`src/rtl/scalar_mul_transfer_sequencer.sv`:
```
// Descriptor FIFO + sequencer feeding the scalar-mul RAM transfer engine: pops one
// descriptor, presents the command one cycle before a single-cycle strobe, waits for the
// completion interrupt, then idles GAP cycles. Macro SEQ_TIMEOUT_EN adds a WAIT timeout.
module scalar_mul_transfer_sequencer #(
    parameter int DEPTH   = 4,
    parameter int ADDR_W  = 6,
    parameter int TIMEOUT = 31,
    parameter int GAP     = 2
) (
    input  logic                     clk,
    input  logic                     rst_n,
    input  logic                     desc_valid,
    output logic                     desc_ready,
    input  logic                     desc_dir,
    input  logic [ADDR_W-1:0]        desc_rd_addr,
    input  logic [ADDR_W-1:0]        desc_wr_addr,
    input  logic [1:0]               desc_chunks,
    input  logic                     desc_last,
    output logic                     read_write_command,
    output logic [ADDR_W-1:0]        read_address,
    output logic [ADDR_W-1:0]        write_address,
    output logic [1:0]               no_of_chunks,
    output logic                     command_transfer,
    input  logic                     interupt_transfer,
    output logic                     busy,
    output logic                     seq_done,
    output logic                     error,
    output logic [$clog2(DEPTH):0]   queue_count
);

    localparam int AW = $clog2(DEPTH);
    localparam int EW = 2 * ADDR_W + 4;
    localparam int GW = $clog2(GAP + 1) + 1;
    localparam logic [GW-1:0] GAP_LAST = GW'(GAP - 1);

    typedef enum logic [2:0] {S_IDLE, S_LOAD, S_ISSUE, S_WAIT, S_GAP, S_ERR} state_t;

    state_t          state, state_nxt;
    logic [EW-1:0]   mem [DEPTH];
    logic [AW:0]     wr_ptr, rd_ptr;
    logic [GW-1:0]   gap_cnt;
    logic            last_q;
    logic            empty, full, push, pop, flush;

    assign queue_count      = wr_ptr - rd_ptr;
    assign empty            = (wr_ptr == rd_ptr);
    assign full             = (wr_ptr[AW] != rd_ptr[AW]) && (wr_ptr[AW-1:0] == rd_ptr[AW-1:0]);
    assign desc_ready       = !full;
    assign push             = desc_valid && !full && !flush;
    assign command_transfer = (state == S_ISSUE);
    assign busy             = (state != S_IDLE);

`ifdef SEQ_TIMEOUT_EN
    localparam int TW = $clog2(TIMEOUT + 1) + 1;
    localparam logic [TW-1:0] TO_LAST = TW'(TIMEOUT);
    logic [TW-1:0] wait_cnt;
    logic          error_q;

    always_ff @(posedge clk or negedge rst_n) begin
        if (!rst_n) begin
            wait_cnt <= '0;
            error_q  <= 1'b0;
        end else begin
            wait_cnt <= (state == S_WAIT) ? wait_cnt + 1'b1 : '0;
            if (flush)
                error_q <= 1'b1;
        end
    end
    assign error = error_q;
`else
    assign error = 1'b0;
`endif

    always_ff @(posedge clk or negedge rst_n) begin
        if (!rst_n)
            state <= S_IDLE;
        else
            state <= state_nxt;
    end

    always_comb begin
        state_nxt = state;
        pop       = 1'b0;
        flush     = 1'b0;
        case (state)
            S_IDLE: begin
                if (!empty) begin
                    pop       = 1'b1;
                    state_nxt = S_LOAD;
                end
            end
            // Zero-chunk descriptors skip the strobe but still pass through GAP.
            S_LOAD:  state_nxt = (no_of_chunks == 2'b00) ? S_GAP : S_ISSUE;
            S_ISSUE: state_nxt = S_WAIT;
            S_WAIT: begin
                if (interupt_transfer)
                    state_nxt = S_GAP;
`ifdef SEQ_TIMEOUT_EN
                else if (wait_cnt == TO_LAST) begin
                    flush     = 1'b1;
                    state_nxt = S_ERR;
                end
`endif
            end
            S_GAP: begin
                if (gap_cnt == GAP_LAST) begin
                    if (!empty) begin
                        pop       = 1'b1;
                        state_nxt = S_LOAD;
                    end else begin
                        state_nxt = S_IDLE;
                    end
                end
            end
            S_ERR:   state_nxt = S_ERR;
            default: state_nxt = S_IDLE;
        endcase
    end

    always_ff @(posedge clk) begin
        if (push)
            mem[wr_ptr[AW-1:0]] <= {desc_last, desc_dir, desc_rd_addr, desc_wr_addr, desc_chunks};
    end

    always_ff @(posedge clk or negedge rst_n) begin
        if (!rst_n) begin
            wr_ptr             <= '0;
            rd_ptr             <= '0;
            gap_cnt            <= '0;
            last_q             <= 1'b0;
            read_write_command <= 1'b0;
            read_address       <= '0;
            write_address      <= '0;
            no_of_chunks       <= 2'b00;
            seq_done           <= 1'b0;
        end else begin
            if (flush) begin
                wr_ptr <= '0;
                rd_ptr <= '0;
            end else begin
                if (push)
                    wr_ptr <= wr_ptr + 1'b1;
                if (pop) begin
                    rd_ptr <= rd_ptr + 1'b1;
                    {last_q, read_write_command, read_address, write_address, no_of_chunks}
                        <= mem[rd_ptr[AW-1:0]];
                end
            end
            gap_cnt  <= (state == S_GAP) ? gap_cnt + 1'b1 : '0;
            seq_done <= last_q && (((state == S_WAIT) && interupt_transfer) ||
                                   ((state == S_LOAD) && (no_of_chunks == 2'b00)));
        end
    end

endmodule

```
`config.mk`:
```
export PLATFORM = ihp-sg13g2
export DESIGN_NAME = scalar_mul_transfer_sequencer
export DESIGN_NICKNAME = d
export VERILOG_FILES = /design/src/rtl/scalar_mul_transfer_sequencer.sv
export SDC_FILE = /design/constraint.sdc
export NUM_CORES = 1
export LEC_CHECK = 0
export BUFFER_PORTS_ARGS = -buffer_cell sg13g2_buf_2
export CORE_MARGIN = 20
export CORE_UTILIZATION = 54
export DETAILED_ROUTE_END_ITERATION = 12
export GPL_TIMING_DRIVEN = 1
export PLACE_DENSITY = 0.77
export SLEW_MARGIN = 20
export SYNTH_ARGS = -nofsm -noshare
export SYNTH_HDL_FRONTEND = slang
export SYNTH_SLANG_ARGS = --single-unit
```
`constraint.sdc`:
```
create_clock -name clk -period 1.4 [get_ports clk]
set_input_delay 0 -clock clk [delete_from_list [all_inputs] [get_ports clk]]
set_output_delay 0 -clock clk [all_outputs]
set_load 0.02 [all_outputs]
```
`ihp-sg13g2_excerpts/config.mk`:
```
# Excerpt of ihp-sg13g2/config.mk
# The design's config.mk overrides what is set with ?=.
export DONT_USE_CELLS += \
sg13g2_lgcp_1 \
sg13g2_sighold \
sg13g2_slgcp_1 \
sg13g2_dfrbp_2
export MIN_ROUTING_LAYER    ?= Metal2
export MAX_ROUTING_LAYER    ?= Metal5
```
`ihp-sg13g2_excerpts/tech.lef`:
```
# Excerpt of ihp-sg13g2/lef/sg13g2_tech.lef
LAYER Metal2
  TYPE ROUTING ;
  DIRECTION VERTICAL ;
  PITCH 0.48 ;
  WIDTH 0.20 ;
END Metal2
LAYER Metal3
  TYPE ROUTING ;
  DIRECTION HORIZONTAL ;
  PITCH 0.42 ;
  WIDTH 0.20 ;
END Metal3
LAYER Metal4
  TYPE ROUTING ;
  DIRECTION VERTICAL ;
  PITCH 0.48 ;
  WIDTH 0.20 ;
END Metal4
LAYER Metal5
  TYPE ROUTING ;
  DIRECTION HORIZONTAL ;
  PITCH 0.42 ;
  WIDTH 0.20 ;
END Metal5
# Excerpt of ihp-sg13g2/lef/sg13g2_stdcell.lef
SITE CoreSite
  CLASS CORE ;
  SIZE 0.48 BY 3.78 ;
END CoreSite
```
`ihp-sg13g2_excerpts/setRC.tcl`:
```
# Excerpt of ihp-sg13g2/setRC.tcl
# kohm/um and pF/um, for estimates until the routed wires are extracted.
set_layer_rc -layer Metal2 -resistance 2.53519E-03 -capacitance 1.69121E-04
set_layer_rc -layer Metal3 -resistance 1.54329E-03 -capacitance 1.82832E-04
set_layer_rc -layer Metal4 -resistance 6.31424E-04 -capacitance 1.66454E-04
set_layer_rc -layer Metal5 -resistance 6.84051E-04 -capacitance 8.57431E-05
set_wire_rc -signal -resistance 2.07259E-03 -capacitance 1.73072E-04
set_wire_rc -clock -resistance 2.48603E-03 -capacitance 1.44812E-04
```
`ihp-sg13g2_excerpts/cells.lib`:
```
/* Excerpt of the cell library that the flow read, with its values unchanged. It holds, for a
   selection of cell families, the type with the most instances after synthesis (run 1). It also
   covers part of the worst setup path after layout (run 1). Delay tables are given for some arcs of
   that path, cut to the rows and columns near its slews and loads. Where several tables fit an
   arc's edges, the slowest sets its delay; tables that set no delay on this path are left out.
   Further tables are examples, with their first few index points only. Other cells, attributes and
   tables are omitted. */
/* ihp-sg13g2/lib/sg13g2_stdcell_typ_1p20V_25C.lib */
library (sg13g2_stdcell_typ_1p20V_25C) {
  delay_model : table_lookup;
  capacitive_load_unit (1,pf);
  leakage_power_unit : "1pW";
  time_unit : "1ns";
  voltage_unit : "1V";
  nom_temperature : 25;
  nom_voltage : 1.2;
  operating_conditions (sg13g2_stdcell_typ_1p20V_25C) {
    process : 1;
    temperature : 25;
    voltage : 1.2;
  }
  lu_table_template (TIMING_DELAY_7x7ds1) {
    variable_1 : input_net_transition;
    variable_2 : total_output_net_capacitance;
  }
  power_lut_template (passive_POWER_7x1ds1) {
    variable_1 : input_transition_time;
  }
  cell (sg13g2_buf_2) {
    area : 9.072;
    pin (X) {
      direction : "output";
      function : "A";
      timing () {
        related_pin : "A";
        timing_sense : positive_unate;
        timing_type : combinational;
        cell_fall (TIMING_DELAY_7x7ds1) {
          index_1 ("0.0186, 0.0966");
          index_2 ("0.001, 0.0468, 0.078");
          values ( \
            "0.0610477, 0.122568, 0.157706", \
            "0.0973287, 0.160149, 0.195372" \
          );
        }
      }
    }
    pin (A) {
      direction : "input";
      capacitance : 0.00261926;
    }
  }
  cell (sg13g2_buf_4) {
    area : 14.5152;
    pin (X) {
      direction : "output";
      function : "A";
      timing () {
        related_pin : "A";
        timing_sense : positive_unate;
        timing_type : combinational;
        cell_rise (TIMING_DELAY_7x7ds1) {
          index_1 ("0.174, 0.3294");
          index_2 ("0.001, 0.0936");
          values ( \
            "0.142069, 0.221334", \
            "0.186016, 0.270647" \
          );
        }
      }
    }
    pin (A) {
      direction : "input";
      capacitance : 0.00370215;
    }
  }
  cell (sg13g2_dfrbpq_1) {
    area : 48.9888;
    cell_leakage_power : 510.516;
    pin (Q) {
      direction : "output";
      function : "IQ";
      timing () {
        related_pin : "CLK";
        timing_sense : non_unate;
        timing_type : rising_edge;
        cell_rise (TIMING_DELAY_7x7ds1) {
          index_1 ("0.0186, 0.0966");
          index_2 ("0.0234, 0.039");
          values ( \
            "0.221556, 0.264872", \
            "0.259702, 0.303134" \
          );
        }
      }
    }
    pin (CLK) {
      direction : "input";
      capacitance : 0.00276968;
      internal_power () {
        rise_power (passive_POWER_7x1ds1) {
          index_1 ("0.0186, 0.0966");
          values ( \
            "0.0110468, 0.0106605" \
          );
        }
      }
    }
    pin (D) {
      direction : "input";
      capacitance : 0.00141962;
    }
    pin (RESET_B) {
      direction : "input";
      capacitance : 0.00508666;
    }
    ff (IQ,IQN) {
      clear : "RESET_B'";
      clocked_on : "CLK";
      next_state : "D";
    }
  }
  cell (sg13g2_mux2_1) {
    area : 18.144;
    cell_leakage_power : 246.339;
    pin (X) {
      direction : "output";
      function : "(!S*A0)+(S*A1)";
      timing () {
        related_pin : "S";
        timing_sense : negative_unate;
        timing_type : combinational;
        when : "(A0 * !A1)";
        cell_fall (TIMING_DELAY_7x7ds1) {
          index_1 ("0.0186, 0.0966");
          index_2 ("0.001, 0.0234, 0.039");
          values ( \
            "0.138607, 0.204684, 0.240811", \
            "0.171992, 0.237997, 0.274246" \
          );
        }
      }
    }
    pin (A0) {
      direction : "input";
      capacitance : 0.00278055;
    }
    pin (A1) {
      direction : "input";
      capacitance : 0.00288461;
    }
    pin (S) {
      direction : "input";
      capacitance : 0.00505031;
    }
  }
  cell (sg13g2_nor2b_1) {
    area : 9.072;
    pin (Y) {
      direction : "output";
      function : "!(A+!B_N)";
      timing () {
        related_pin : "B_N";
        timing_sense : positive_unate;
        timing_type : combinational;
        cell_rise (TIMING_DELAY_7x7ds1) {
          index_1 ("0.0966, 0.174");
          index_2 ("0.001, 0.0234");
          values ( \
            "0.105429, 0.236985", \
            "0.126989, 0.258726" \
          );
        }
      }
    }
    pin (A) {
      direction : "input";
      capacitance : 0.00292348;
    }
    pin (B_N) {
      direction : "input";
      capacitance : 0.00226593;
    }
  }
  cell (sg13g2_nor4_2) {
    area : 21.7728;
    pin (Y) {
      direction : "output";
      function : "!(A+B+C+D)";
      timing () {
        related_pin : "A";
        timing_sense : negative_unate;
        timing_type : combinational;
        cell_fall (TIMING_DELAY_7x7ds1) {
          index_1 ("0.0966, 0.174");
          index_2 ("0.001, 0.0468");
          values ( \
            "0.0613894, 0.131976", \
            "0.0820734, 0.169756" \
          );
        }
      }
      timing () {
        related_pin : "D";
        timing_sense : negative_unate;
        timing_type : combinational;
        cell_rise (TIMING_DELAY_7x7ds1) {
          index_1 ("0.0186, 0.0966");
          index_2 ("0.001, 0.0468, 0.078");
          values ( \
            "0.0622659, 0.339914, 0.524625", \
            "0.0865372, 0.365531, 0.550956" \
          );
        }
      }
    }
    pin (A) {
      direction : "input";
      capacitance : 0.00575888;
    }
    pin (B) {
      direction : "input";
      capacitance : 0.00571716;
    }
    pin (C) {
      direction : "input";
      capacitance : 0.00567206;
    }
    pin (D) {
      direction : "input";
      capacitance : 0.00553397;
    }
  }
  cell (sg13g2_xnor2_1) {
    area : 14.5152;
    cell_leakage_power : 194.767;
    pin (Y) {
      direction : "output";
      function : "!(A^B)";
    }
    pin (A) {
      direction : "input";
      capacitance : 0.00562179;
    }
    pin (B) {
      direction : "input";
      capacitance : 0.00508831;
    }
  }
}
```
Word-level counts from Yosys, hierarchy flattened
Memories as Yosys holds them, arrays and structs flattened. A register that Yosys moved wholly into a read port is not among the register bits.
Index checks and enable logic that the tools add are counted.
{"block": "op_classes", "n_mux": 12, "add_sub_neg": 4, "n_eq_ne": 12, "reduce_logical": 12}
{"op": "case mux 3 bit (6 select lines)", "count": 1}
{"op": "two-way mux 3 bit", "count": 5}
{"op": "adder 3 x 1 -> 3 bit, second input constant", "count": 3}
{"op": "equality test 3 x 1 -> 1 bit, second input constant", "count": 2}
{"op": "equality test 3 x 2 -> 1 bit, second input constant", "count": 2}
{"op": "equality test 3 bit, second input constant", "count": 2}
{"op": "!= test 2 bit, second input constant", "count": 3}
{"op": "logical AND 1 bit", "count": 5}
{"op": "two-way mux 1 bit", "count": 5}
{"op": "equality test 3 bit", "count": 1}
{"op": "logical NOT 3 bit", "count": 1}
{"op": "AND reduction 3 bit", "count": 1}
{"op": "nonzero test 3 bit", "count": 1}
{"op": "subtractor 3 bit", "count": 1}
{"op": "equality test 2 bit", "count": 1}
{"op": "logical NOT 1 bit", "count": 2}
{"op": "logical NOT 2 bit", "count": 1}
{"op": "case mux 1 bit (2 select lines)", "count": 1}
{"op": "logical OR 1 bit", "count": 1}
{"op": "!= test 1 bit", "count": 1}
{"block": "totals", "elab_cells": 46, "memories": 1, "output_inout_bits": 23, "inputBits": 20, "ramBits": 64, "reg_bits": 13}
{"memory": "mem", "words": 4, "word_bits": 16, "read_ports": 1, "rd_clocked_by_memory_dff": 1, "wr": 1, "line": "39", "text": "logic [EW-1:0] mem [DEPTH];"}

Depth between registers and ports, before layout
Gate-level depths: netlist (run 1).
{"block": "depth", "depth_word": 6, "depth_mapped": 7, "depth_no_buf": 5}

Worst setup path after synthesis (run 1)
OpenSTA, ideal clock, no wires.
{"block": "synth_path", "path_type": "register to register", "start": "register rd_ptr[0]", "end": "memory mem[0][10] in the netlist's numbering", "slack_ns": 0.061, "setup_ns": 0.122, "stages_incl_launch_ff": 8, "arrival_ns": 1.217, "path_buffers": 2, "t_required_ns": 1.278, "period_less_slack_ns": 1.339, "cell_sequence": "dfrbpq_1 buf_16 xnor2_1 inv_2 nor4_2 nor4_2 buf_4 mux2_1"}
{"block": "synth_via", "elab_chain_len": 6}
{"element": "from (decl)", "line": "40", "text": "logic [AW:0] wr_ptr, rd_ptr;"}
{"element": "from (signal assigned)", "line": "144", "text": "rd_ptr <= rd_ptr + 1'b1;"}
{"element": "equality test 2 bit", "line": "47", "text": "assign full = (wr_ptr[AW] != rd_ptr[AW]) && (wr_ptr[AW-1:0] == rd_ptr[AW-1:0]);"}
{"element": "logical AND 1 bit", "line": "47"}
{"element": "logical NOT 1 bit", "line": "49", "text": "assign push = desc_valid && !full && !flush;"}
{"element": "logical AND 1 bit", "line": "49"}
{"element": "two-way mux 1 bit", "line": "121", "text": "if (push)"}
{"element": "two-way mux 1 bit (implied by the code)", "line": "122", "text": "mem[wr_ptr[AW-1:0]] <= {desc_last, desc_dir, desc_rd_addr, desc_wr_addr, desc_chunks};"}
{"element": "to (decl)", "line": "39"}
Every way passes these cells.

Final worst setup path (run 1)
{"block": "layout_path", "start": "register wr_ptr[1]", "end": "memory mem[0][1] in the netlist's numbering"}
{"block": "layout_via", "elab_chain_len": 6}
{"element": "from (decl)", "line": "40"}
{"element": "from (signal assigned)", "line": "142", "text": "wr_ptr <= wr_ptr + 1'b1;"}
{"element": "equality test 2 bit", "line": "47"}
{"element": "logical AND 1 bit", "line": "47"}
{"element": "logical NOT 1 bit", "line": "49"}
{"element": "logical AND 1 bit", "line": "49"}
{"element": "two-way mux 1 bit", "line": "121"}
{"element": "two-way mux 1 bit (implied by the code)", "line": "122"}
Several ways; a longest one is shown, not always the timed one.

Cells and area after synthesis (run 1), for the excerpt's cell types
{"cell_type": "dfrbpq_1", "count": 93, "total_area_um2": 4556.0}
{"cell_type": "mux2_1", "count": 73, "total_area_um2": 1324.5}
{"cell_type": "xnor2_1", "count": 8, "total_area_um2": 116.1}
{"cell_type": "nor4_2", "count": 3, "total_area_um2": 65.3}
{"cell_type": "buf_2", "count": 3, "total_area_um2": 27.2}
{"cell_type": "nor2b_1", "count": 3, "total_area_um2": 27.2}
{"cell_type": "buf_4", "count": 2, "total_area_um2": 29.0}
{"cell_type": "types not in the excerpt (24)", "count": 86, "total_area_um2": 1395.2}
{"cell_type": "total", "count": 271, "total_area_um2": 7540.6}

Cell delays on the worst setup path of the routed design (run 1)
Extracted parasitics: loads include the wires, and delays are computed at the effective capacitance, not at the whole load.
{"block": "layout_path_start", "path_type": "register to register", "launch_clock_arrival_ns": 0.3342}
{"cell_type": "dfrbpq_1", "arc": "CLK to Q", "edges": "rise to rise", "wire_delay_in_ns": 0.0000, "in_slew_ns": 0.0338, "fanout": 7, "load_pF": 0.0389, "arc_delay_ns": 0.2717}
{"cell_type": "nor2b_1", "arc": "B_N to Y", "edges": "rise to rise", "wire_delay_in_ns": 0.0002, "in_slew_ns": 0.1626, "fanout": 2, "load_pF": 0.0121, "arc_delay_ns": 0.1888}
{"cell_type": "nor4_2", "arc": "A to Y", "edges": "rise to fall", "wire_delay_in_ns": 0.0001, "in_slew_ns": 0.1270, "fanout": 3, "load_pF": 0.0133, "arc_delay_ns": 0.0903}
{"cell_type": "buf_2", "arc": "A to X", "edges": "fall to fall", "wire_delay_in_ns": 0.0002, "in_slew_ns": 0.0609, "fanout": 4, "load_pF": 0.0258, "arc_delay_ns": 0.1142}
{"cell_type": "nor4_2", "arc": "D to Y", "edges": "fall to rise", "wire_delay_in_ns": 0.0003, "in_slew_ns": 0.0520, "fanout": 3, "load_pF": 0.0154, "arc_delay_ns": 0.1604}
{"cell_type": "buf_4", "arc": "A to X", "edges": "rise to rise", "wire_delay_in_ns": 0.0001, "in_slew_ns": 0.1863, "fanout": 7, "load_pF": 0.0664, "arc_delay_ns": 0.2012}
{"cell_type": "mux2_1", "arc": "S to X", "edges": "rise to fall", "wire_delay_in_ns": 0.0012, "in_slew_ns": 0.0847, "fanout": 1, "load_pF": 0.0070, "arc_delay_ns": 0.1846}
{"block": "layout_path_end", "arrival_ns": 1.5476, "t_required_ns": 1.6165, "slack_ns": 0.0689}

==> flow_summary_export.csv, run 1 <==
group,metric,value,unit
detailed_routing,ant_nets,0,
setup_path,timing.rr.start,"wr_ptr[1]",
clocking,cts_max_level,4,
layout,ff_latch_area,4556,um^2
min_path,min_from,"desc_rd_addr[0]",
min_path,min_path_cells,3,
power_and_ir_drop,power_frac_comb,31.6,%
outcome,violations,"max-fanout violations",
timing,finalClockSkew,0.005328,ns
placement,dp_hpwl,8429,um
synthesis,synth_flop_cell,"dfrbpq_1",
setup_path,crit_start,"wr_ptr[1]",
detailed_routing,drt_first_pass_iters,4,
detailed_routing,vias,2408,
timing,setup_viol,0,
setup_path,cp_max_fo,7,
setup_path,crit_type,"reg -> reg",
global_routing,grt_max_degree,17,
detailed_routing,wl_per_cell,26.15,um
layout,final_common_cell,"dfrbpq_1",
synthesis,synth_area_per_cell,27.83,um^2
global_routing,antenna_found_initial,0,
global_routing,gr-total-overflow,0,
layout,area_growth,21.20,%
power_and_ir_drop,sw_frac_of_total,22.86,%
synthesis,syn_inst,271,
setup_path,startpoint_type,"flip-flop",
clocking,cts-buffers-inserted,17,
clocking,cts_tree,"done",
detailed_routing,metal2_length,6131,um
floorplan,die_h,158.2,um
flow_run,maxCapViolations,0,
power_and_ir_drop,power_frac_clock,13.8,%
synthesis,synth_seq_cells,93,
synthesis,yosys_warnings,1,
layout,antennaDiodeCount,0,
placement,portBuffers,41,
timing,clock.fmax,751.3,MHz
clocking,clk_latency,0.34,ns
floorplan,dieArea,25020,um^2
timing,tightest_slew,0.4384,ns
detailed_routing,wl_metal4,75,um
clocking,cts_max_path_buffers,2,
detailed_routing,drt-total-wl,11220,um
power_and_ir_drop,p_per_area,1185,nW/um^2
layout,post-route-util,68.53,%
floorplan,die_w,158.2,um
outcome,run_status,"complete, but fails checks",
timing,drv_fanout,1,
clocking,path_clk_slew,0.04,ns
timing,period_share,95.08,%
setup_path,cp.arrival,1.55,ns
setup_path,endpoint_kind,"flip-flop",
layout,nNetsFinal,448,
detailed_routing,route.metal3.wl,5010,um
synthesis,syn-cell-area,7541,um^2
timing,layout_min_cycle_time,1.331,ns
power_and_ir_drop,p_leak,332.2,nW
global_routing,grt_pass1_wl,17360,um
floorplan,fp.coreArea,13340,um^2
setup_path,required,1.62,ns
layout,design_area,9139,um^2
synthesis,ys_seq_area_share,60.42,%
timing,grt_setup_unrepaired,"true",
detailed_routing,drtIter0Drc,81,
floorplan,io_pins,43,
placement,routabilityCongestion,0.4775,
synthesis,ys_types,31,
placement,placed_area,8383,um^2
layout,fillCellCount,576,
timing,hold_slack,0.2385,ns
floorplan,tap-cell-count,0,
layout,layout-drive-gt1-share,19.11,%
power_and_ir_drop,p_int,8.354,mW
setup_path,r2r_cells,6,
power_and_ir_drop,pwr-share-seq,54.6,%
clocking,cts_root_buf,"buf_4",
detailed_routing,vias_per_cell,5.613,
power_and_ir_drop,switchingPower,2.476,mW
clocking,cts.sinks,93,
floorplan,row_count,30,
detailed_routing,drc_errors,0,
global_routing,grt_usage,6.420,%
layout,multiInputGateArea,2693,um^2
global_routing,grt_pass1_vias,2610,
floorplan,start_util,56.54,%
power_and_ir_drop,peakVddDrop,12.97,mV
timing,slew_headroom,82.51,%
min_path,hp-class,"in -> reg",
timing,slew_viol_final,0,
timing,hold_viol,0,
layout,layout_common_cells,"93 x dfrbpq_1, 73 x mux2_1, 64 x tiehi",
-- sequential cells by signal, summed over array words and instances, names as in the netlist --
register and count:
write_address 6, mem 64, no_of_chunks 2, last_q 1
state 3, rd_ptr 3, wr_ptr 3, seq_done 1
gap_cnt 3, read_address 6, read_write_command 1
-- worst max-delay path, stage by stage, from the launching register on --
cell,delay (ns)
dfrbpq_1,0.27
nor2b_1,0.19
nor4_2,0.09
buf_2,0.11
nor4_2,0.16
buf_4,0.20
mux2_1,0.18
-- worst paths after layout --
kind	end	slack [ns]
min in group asynchronous	read_address[2]	0.27
max in group asynchronous	write_address[1]	0.78
hold / removal	mem[3][8]	0.24
setup reg to reg	mem[0][1]	0.07
hold reg to reg	wr_ptr[2]	0.28
setup / recovery	mem[0][1]	0.07
-- power groups by stage --
stage / sequential (mW) / combinational [mW] / clock, mW
CTS: 5.93 / 3.43 / 1.53
global route: 6.02 / 3.69 / 1.63
floorplan: 5.88 / 2.63 / 0
global placement: 5.94 / 3.32 / 0
detailed placement: 5.96 / 3.39 / 0
finish: 5.91 / 3.42 / 1.50
-- area by class of cell --
cell class	instances	share of cell area (%)
clock buffers	17	4.288
clock inverters	3	0.1787
inverters	8	0.4963
tie cells	65	5.162
repair buffers	90	10.56
flip-flops and latches	93	49.85
multi-input cells	153	29.46
-- per-layer routing --
layer	part of all wire (%)	GRT usage, %	vias up
Metal2	55	15.92	1077
Metal1	-	-	1317
Metal3	45	10.38	14
Metal5	0	0	-
Metal4	0.67	0	0
-- logic make-up (layout without fill, tap and decap cells) --
kind of cell,after synthesis,after routing,share of synthesized area [%]
mux,96,96,27.50
buf+inv,23,118,3.681
xor+xnor,11,11,2.117
other cells,2,65,0.1925
flops,93,93,60.42
compound gates,11,11,1.419
simple gates,35,35,4.668
-- repair_timing --
item / in CTS / in global routing
endpoints found under the hold margin: 75 / 0
setup endpoints to repair: 0 / 6
hold buffers: 19 / 0
setup buffers: 0 / 2
resized for setup: 0 / 6
-- Yosys cell counts, types with 2 or more instances --
| library cell | count | area, um^2 |
|---|---|---|
| dfrbpq_1 | 93 | 4556 |
| nand4_1 | 2 | 21.77 |
| inv_1 | 7 | 38.10 |
| nand2b_1 | 3 | 27.22 |
| mux2_2 | 7 | 139.7 |
| nor3_1 | 2 | 18.14 |
| mux4_1 | 16 | 609.6 |
| nor3_2 | 2 | 32.66 |
| nor2b_1 | 3 | 27.22 |
| mux2_1 | 73 | 1325 |
| buf_8 | 4 | 94.35 |
| buf_4 | 2 | 29.03 |
| xnor2_1 | 8 | 116.1 |
| nor2_1 | 8 | 58.06 |
| buf_2 | 3 | 27.22 |
| buf_1 | 5 | 36.29 |
| nor4_2 | 3 | 65.32 |
| nand3_1 | 2 | 18.14 |
| a21oi_1 | 3 | 27.22 |
| xor2_1 | 3 | 43.55 |
| o21ai_1 | 6 | 54.43 |
| nand2_1 | 7 | 50.80 |
-- per-stage QoR --
stage / power, mW / TNS [ns] / instances / worst slack [ns]
after floorplan: 8.511 / 0 / 334 / 0.06103
after global placement: 9.256 / 0 / 388 / 0.1430
after detailed placement: 9.354 / 0 / 388 / 0.09068
after CTS: 10.89 / 0 / 427 / 0.004107
after global routing: 11.34 / -0.04776 / 429 / -0.01502
final: 10.83 / 0 / 429 / 0.06892
No activity file was read; power rests on OpenSTA's default activity.
==> run 2, diff against run 1 <==
Settings changed: CAP_MARGIN set to 0, CELL_PAD_IN_SITES_DETAIL_PLACEMENT set to 0, CELL_PAD_IN_SITES_GLOBAL_PLACEMENT set to 1, CORE_UTILIZATION 54 to 50, HOLD_SLACK_MARGIN set to 0.1, PLACE_DENSITY 0.77 to not set, PLACE_DENSITY_LB_ADDON set to 0.1.
==> run 2 against run 1 <==
- the run still ends with max-fanout violations unresolved
- setup slack lost 0.00071 ns
- final area decreased by 0.16%
- sequential cell count is the same
- die area rose by 5.9%
==> flow_summary_export.csv, run 2 (synthesis results as in run 1) <==
group,metric,value,unit
outcome,run_status,"complete, but fails checks",
outcome,violations,"max-fanout violations",
clocking,cts.sinks,93,
floorplan,dieArea,26510,um^2
detailed_routing,wl_metal4,116,um
power_and_ir_drop,peakVddDrop,13.45,mV
floorplan,start_util,52.57,%
setup_path,startpoint_type,"flip-flop",
layout,area_growth,21.01,%
clocking,cts-buffers-inserted,17,
detailed_routing,vias_per_cell,5.464,
setup_path,worst_path_max_delay_cell,"nor4_2",
timing,drv_fanout,1,
setup_path,crit_type,"reg -> out",
clocking,clk_latency,0.34,ns
global_routing,gr-total-overflow,0,
setup_path,cp.arrival,1.33,ns
floorplan,row_count,31,
placement,dp_hpwl,8494,um
min_path,hp-class,"in -> reg",
timing,grt_setup_unrepaired,"true",
floorplan,fp.coreArea,14340,um^2
setup_path,endpoint_kind,"output port",
placement,portBuffers,41,
detailed_routing,drtIter0Drc,95,
global_routing,grt_max_degree,17,
clocking,cts_root_buf,"buf_4",
setup_path,crit_top_cell,"buf_2",
detailed_routing,drt-total-wl,11570,um
global_routing,grt_usage,6.309,%
timing,finalClockSkew,0.002411,ns
power_and_ir_drop,p_per_area,1182,nW/um^2
layout,layout_common_cells,"93 x dfrbpq_1, 73 x mux2_1, 64 x tiehi",
global_routing,grt_pass1_vias,2719,
clocking,path_clk_slew,0.04,ns
power_and_ir_drop,p_leak,389.8,nW
detailed_routing,route.metal3.wl,5131,um
floorplan,tap-cell-count,0,
layout,nNetsFinal,452,
floorplan,die_h,162.8,um
layout,antennaDiodeCount,0,
detailed_routing,ant_nets,0,
timing,layout_min_cycle_time,1.332,ns
layout,final_common_cell,"dfrbpq_1",
detailed_routing,drt_first_pass_iters,4,
placement,routabilityCongestion,0.4870,
detailed_routing,drc_errors,0,
setup_path,required,1.40,ns
timing,hold_viol,0,
timing,tightest_slew,0.4105,ns
detailed_routing,metal2_length,6324,um
timing,setup_viol,0,
floorplan,die_w,162.8,um
detailed_routing,wl_per_cell,26.73,um
floorplan,io_pins,43,
layout,layout-drive-gt1-share,18.48,%
detailed_routing,vias,2366,
timing,clock.fmax,750.9,MHz
flow_run,maxCapViolations,0,
layout,post-route-util,63.62,%
setup_path,slowest_delay,0.26,ns
timing,slew_viol_final,0,
timing,period_share,95.13,%
layout,largest_reg_flops,64,
clocking,cts_max_path_buffers,2,
clocking,cts_max_level,4,
timing,fin_setup_tns,0,ns
setup_path,cp_max_fo,5,
setup_path,cp_cell_sequence,"xnor2_1, inv_2, nor4_2, buf_2, inv_1, buf_2",
global_routing,antenna_found_initial,0,
timing,hold_slack,0.2422,ns
clocking,cts_tree,"done",
timing,slew_headroom,83.63,%
global_routing,grt_pass1_wl,18160,um
-- run 2: critical path, delay by kind of cell, from the launching register on --
family                 cells  cell delay, ns
AND/OR/NAND/NOR            1            0.26
XOR/XNOR                   1            0.14
flip-flops                 1            0.21
buffers and inverters      4            0.37
-- run 2: final cells by class --
| cell class | count | area [um^2] |
|---|---|---|
| clock buffers | 17 | 391.9 |
| clock inverters | 3 | 16.33 |
| fillers | 681 | 5218 |
| inverters | 8 | 45.36 |
| multi-input cells | 153 | 2693 |
| flip-flops and latches | 93 | 4556 |
| tie cells | 65 | 471.7 |
| repair buffers | 94 | 950.7 |
-- run 2: final timing paths --
kind	start	endpoint	slack [ns]	cells after the start
worst max-delay path	rd_ptr[0]	desc_ready	0.07	6
worst min-delay path	desc_chunks[1]	mem[0][1]	0.24	3
worst max register to register	rd_ptr[0]	mem[1][2]	0.10	7
worst min register to register	gap_cnt[0]	gap_cnt[0]	0.28	1
max in group asynchronous	rst_n	write_address[1]	0.80	3
min in group asynchronous	rst_n	gap_cnt[2]	0.26	2
-- run 2: repair_timing --
item,CTS,global route
setup endpoints to repair,1,6
hold endpoints to repair,77,0
gates resized for setup,1,2
setup buffers,0,1
hold buffers,19,0
pin swaps,0,1
-- run 2: stage by stage --
stage	std cells	setup slack [ns]	area, um^2	power [mW]
floorplan	334	0.06103	7998	8.511
global placement	393	0.09532	8393	9.287
detailed placement	393	0.07512	8393	9.331
CTS	432	0.06172	9114	10.88
global route	433	-0.003610	9125	11.32
finish	433	0.06821	9125	10.78
-- run 2: power breakdown --
group          internal [mW]  switching (mW)  total (mW)
Combinational           2.02            1.39        3.40
Clock                  0.868           0.638        1.51
Sequential              5.42           0.453        5.87
-- run 2: routing by layer --
layer   vias up  part of all wire [%]  global-route usage, %
Metal1     1324                     -                      -
Metal2     1026                    55                  15.83
Metal3       16                    44                  10.08
Metal4        0                   1.0                      0
Metal5        -                     0                      0
==> run 3, diff against run 2 <==
Settings changed: ABC_AREA set to 1, CORE_UTILIZATION 50 to 48, RECOVER_POWER set to 50.
==> run 3 against run 2 <==
- the flow still finishes with violations (max-fanout violations)
- combinational power increased by 16%
- clock skew about the same
- maximum frequency decreased by 0.18%
- via count increased by 71%
- utilization decreased by 4.9 points
- final area increased by 11%
- sequential power decreased by 3.6%
- routed wire length increased by 46%
- sequential cell count unchanged
==> flow_summary_export.csv, run 3 <==
group,metric,value,unit
placement,portBuffers,41,
synthesis,syn-cell-area,8716,um^2
detailed_routing,route.metal3.wl,7544,um
floorplan,fp.coreArea,17270,um^2
synthesis,yosys_warnings,1,
setup_path,crit_type,"reg -> reg",
layout,layout-drive-gt1-share,7.392,%
layout,layout_common_cells,"197 x nand2_1, 92 x dfrbpq_1, 82 x buf_1",
timing,finalClockSkew,0.002078,ns
floorplan,dieArea,30540,um^2
power_and_ir_drop,p_leak,488.7,nW
placement,dp_hpwl,13220,um
setup_path,cp.arrival,1.55,ns
synthesis,yosysMostFrequentCell,"nand2_1",
synthesis,synth_area_per_cell,15.91,um^2
clocking,cts.sinks,93,
detailed_routing,drt_first_pass_iters,4,
layout,antennaDiodeCount,0,
placement,placed_area,9451,um^2
power_and_ir_drop,p_per_area,1097,nW/um^2
power_and_ir_drop,p_int,7.635,mW
synthesis,synth_seq_cells,93,
timing,slew_headroom,86.90,%
power_and_ir_drop,power_frac_comb,35.4,%
placement,routabilityCongestion,0.4884,
layout,fillCellCount,980,
clocking,cts_max_path_buffers,2,
detailed_routing,drt-total-wl,16950,um
outcome,run_status,"complete, but fails checks",
setup_path,cp_max_fo,7,
timing,tightest_slew,0.3286,ns
detailed_routing,vias_per_cell,5.654,
layout,area_growth,16.42,%
detailed_routing,drtIter0Drc,218,
timing,hold_viol,0,
clocking,path_clk_slew,0.04,ns
layout,stdcell_count,717,
power_and_ir_drop,sw_frac_of_total,31.43,%
synthesis,yosysTopAreaCellShare,52.27,%
power_and_ir_drop,switchingPower,3.499,mW
synthesis,yosysTopAreaCell,"dfrbpq_1",
layout,post-route-util,58.75,%
synthesis,syn_inst,548,
power_and_ir_drop,pwr-share-seq,50.8,%
synthesis,synth_common_cells,"197 x nand2_1, 93 x dfrbpq_1, 64 x nand4_1",
detailed_routing,drc_errors,0,
global_routing,antenna_found_initial,0,
clocking,cts-buffers-inserted,17,
power_and_ir_drop,power_frac_clock,13.8,%
placement,dpl.cell_count,675,
setup_path,startpoint_type,"flip-flop",
timing,period_share,95.30,%
min_path,hp-class,"in -> reg",
floorplan,die_h,174.8,um
global_routing,grt_usage,7.781,%
clocking,cts_root_buf,"buf_4",
global_routing,gr-total-overflow,0,
layout,nNetsFinal,736,
timing,slew_viol_final,0,
clocking,cts_max_level,4,
layout,largest_reg_flops,64,
floorplan,tap-cell-count,0,
clocking,clk_latency,0.34,ns
floorplan,io_pins,43,
layout,multiInputGateArea,3422,um^2
setup_path,required,1.61,ns
synthesis,synth_area_leaders,"dfrbpq_1 52%, nand2_1 16%, nand4_1 8.0%",
power_and_ir_drop,peakVddDrop,26.97,mV
layout,final_common_cell,"nand2_1",
floorplan,row_count,34,
detailed_routing,metal2_length,9078,um
detailed_routing,ant_nets,0,
clocking,cts_tree,"done",
outcome,violations,"max-fanout violations",
timing,layout_min_cycle_time,1.334,ns
layout,design_area,10150,um^2
synthesis,ys_types,26,
synthesis,ys_seq_area_share,52.27,%
timing,setup_viol,0,
flow_run,maxCapViolations,0,
global_routing,grt_pass1_wl,27440,um
timing,hold_slack,0.2191,ns
detailed_routing,wl_metal4,331,um
timing,grt_setup_unrepaired,"true",
timing,fin_setup_tns,0,ns
global_routing,grt_max_degree,17,
floorplan,die_w,174.8,um
layout,ff_latch_area,4558,um^2
global_routing,grt_pass1_vias,4347,
detailed_routing,wl_per_cell,23.65,um
detailed_routing,vias,4054,
setup_path,rrSetupSlack,0.07,ns
floorplan,start_util,50.46,%
timing,drv_fanout,1,
synthesis,synth_flop_cell,"dfrbpq_1",
timing,clock.fmax,749.5,MHz
setup_path,endpoint_kind,"flip-flop",
## run 3: cell count changes after synthesis, moves of 5 or more
cell / previous run / this run
nand2_1: 7 / 197
mux2_1: 73 / 0
nand4_1: 2 / 64
nand3_1: 2 / 43
nand2b_1: 3 / 34
mux4_1: 16 / 0
a22oi_1: 1 / 16
buf_1: 5 / 19
buf_8: 4 / 14
mux2_2: 7 / 0
inv_1: 7 / 12
o21ai_1: 6 / 1
## run 3: repair_timing
item                                    4_1_cts  5_1_grt
endpoints found under the setup margin        2       38
resized for setup                             2        4
pin swaps                                     0        1
hold buffers                                 19        0
setup buffers                                 1        3
hold endpoints to repair                     82        0
## run 3: worst paths after layout
check,start,end,cells after the start
max,rd_ptr[2],mem[3][2],7
max in group asynchronous,rst_n,read_address[5],4
min,interupt_transfer,seq_done,4
min reg2reg,last_q,seq_done,2
min in group asynchronous,rst_n,read_address[0],2
max reg2reg,rd_ptr[2],mem[3][2],7
## run 3: worst max-delay path, stage by stage (launching register included)
cell and delay [ns]:
dfrbpq_1 0.24, xor2_1 0.13, nand3_1 0.10, buf_1 0.14
buf_1 0.18, buf_1 0.18, nand4_1 0.17, nand2_1 0.08
## run 3: kinds of logic after synthesis
group / count (synthesis) / share of synthesized area [%]
buffers and inverters: 59 / 8.348
AND/OR/NAND/NOR: 360 / 34.66
flip-flops: 93 / 52.27
AO/OA/AOI/OAI: 23 / 2.720
other: 2 / 0.1665
XOR/XNOR: 11 / 1.832
## run 3: cell type report
type	instances	share of cell area, %
Clock inverter	3	0.1609
Sequential cell	93	44.91
Timing Repair Buffer	132	11.98
Inverter	13	0.7152
Clock buffer	17	3.862
Multi-Input combinational cell	394	33.72
Tie cell	65	4.649
## run 3: through the flow
stage | setup WS [ns] | power (mW)
floorplan | 0.3547 | 8.666
global placement | 0.1353 | 9.552
detailed placement | 0.09881 | 9.669
CTS | 0.009857 | 11.26
global route | -0.03109 | 11.86
finish | 0.06577 | 11.13
## run 3: power groups by stage
stage	sequential, mW	clock [mW]	combinational [mW]
3_5_place_dp	5.69	0	3.98
3_3_place_gp	5.67	0	3.89
6_report	5.66	1.53	3.95
4_1_cts	5.66	1.56	4.04
2_1_floorplan	5.66	0	3.00
5_1_grt	5.74	1.65	4.47
## run 3: per-layer routing
| metal | vias to the layer above | GRT usage (%) | share of wire, % |
|---|---|---|---|
| Metal5 | - | 0 | 0 |
| Metal4 | 0 | 0 | 2.0 |
| Metal3 | 77 | 12.41 | 44 |
| Metal2 | 1788 | 19.54 | 54 |
| Metal1 | 2189 | - | - |
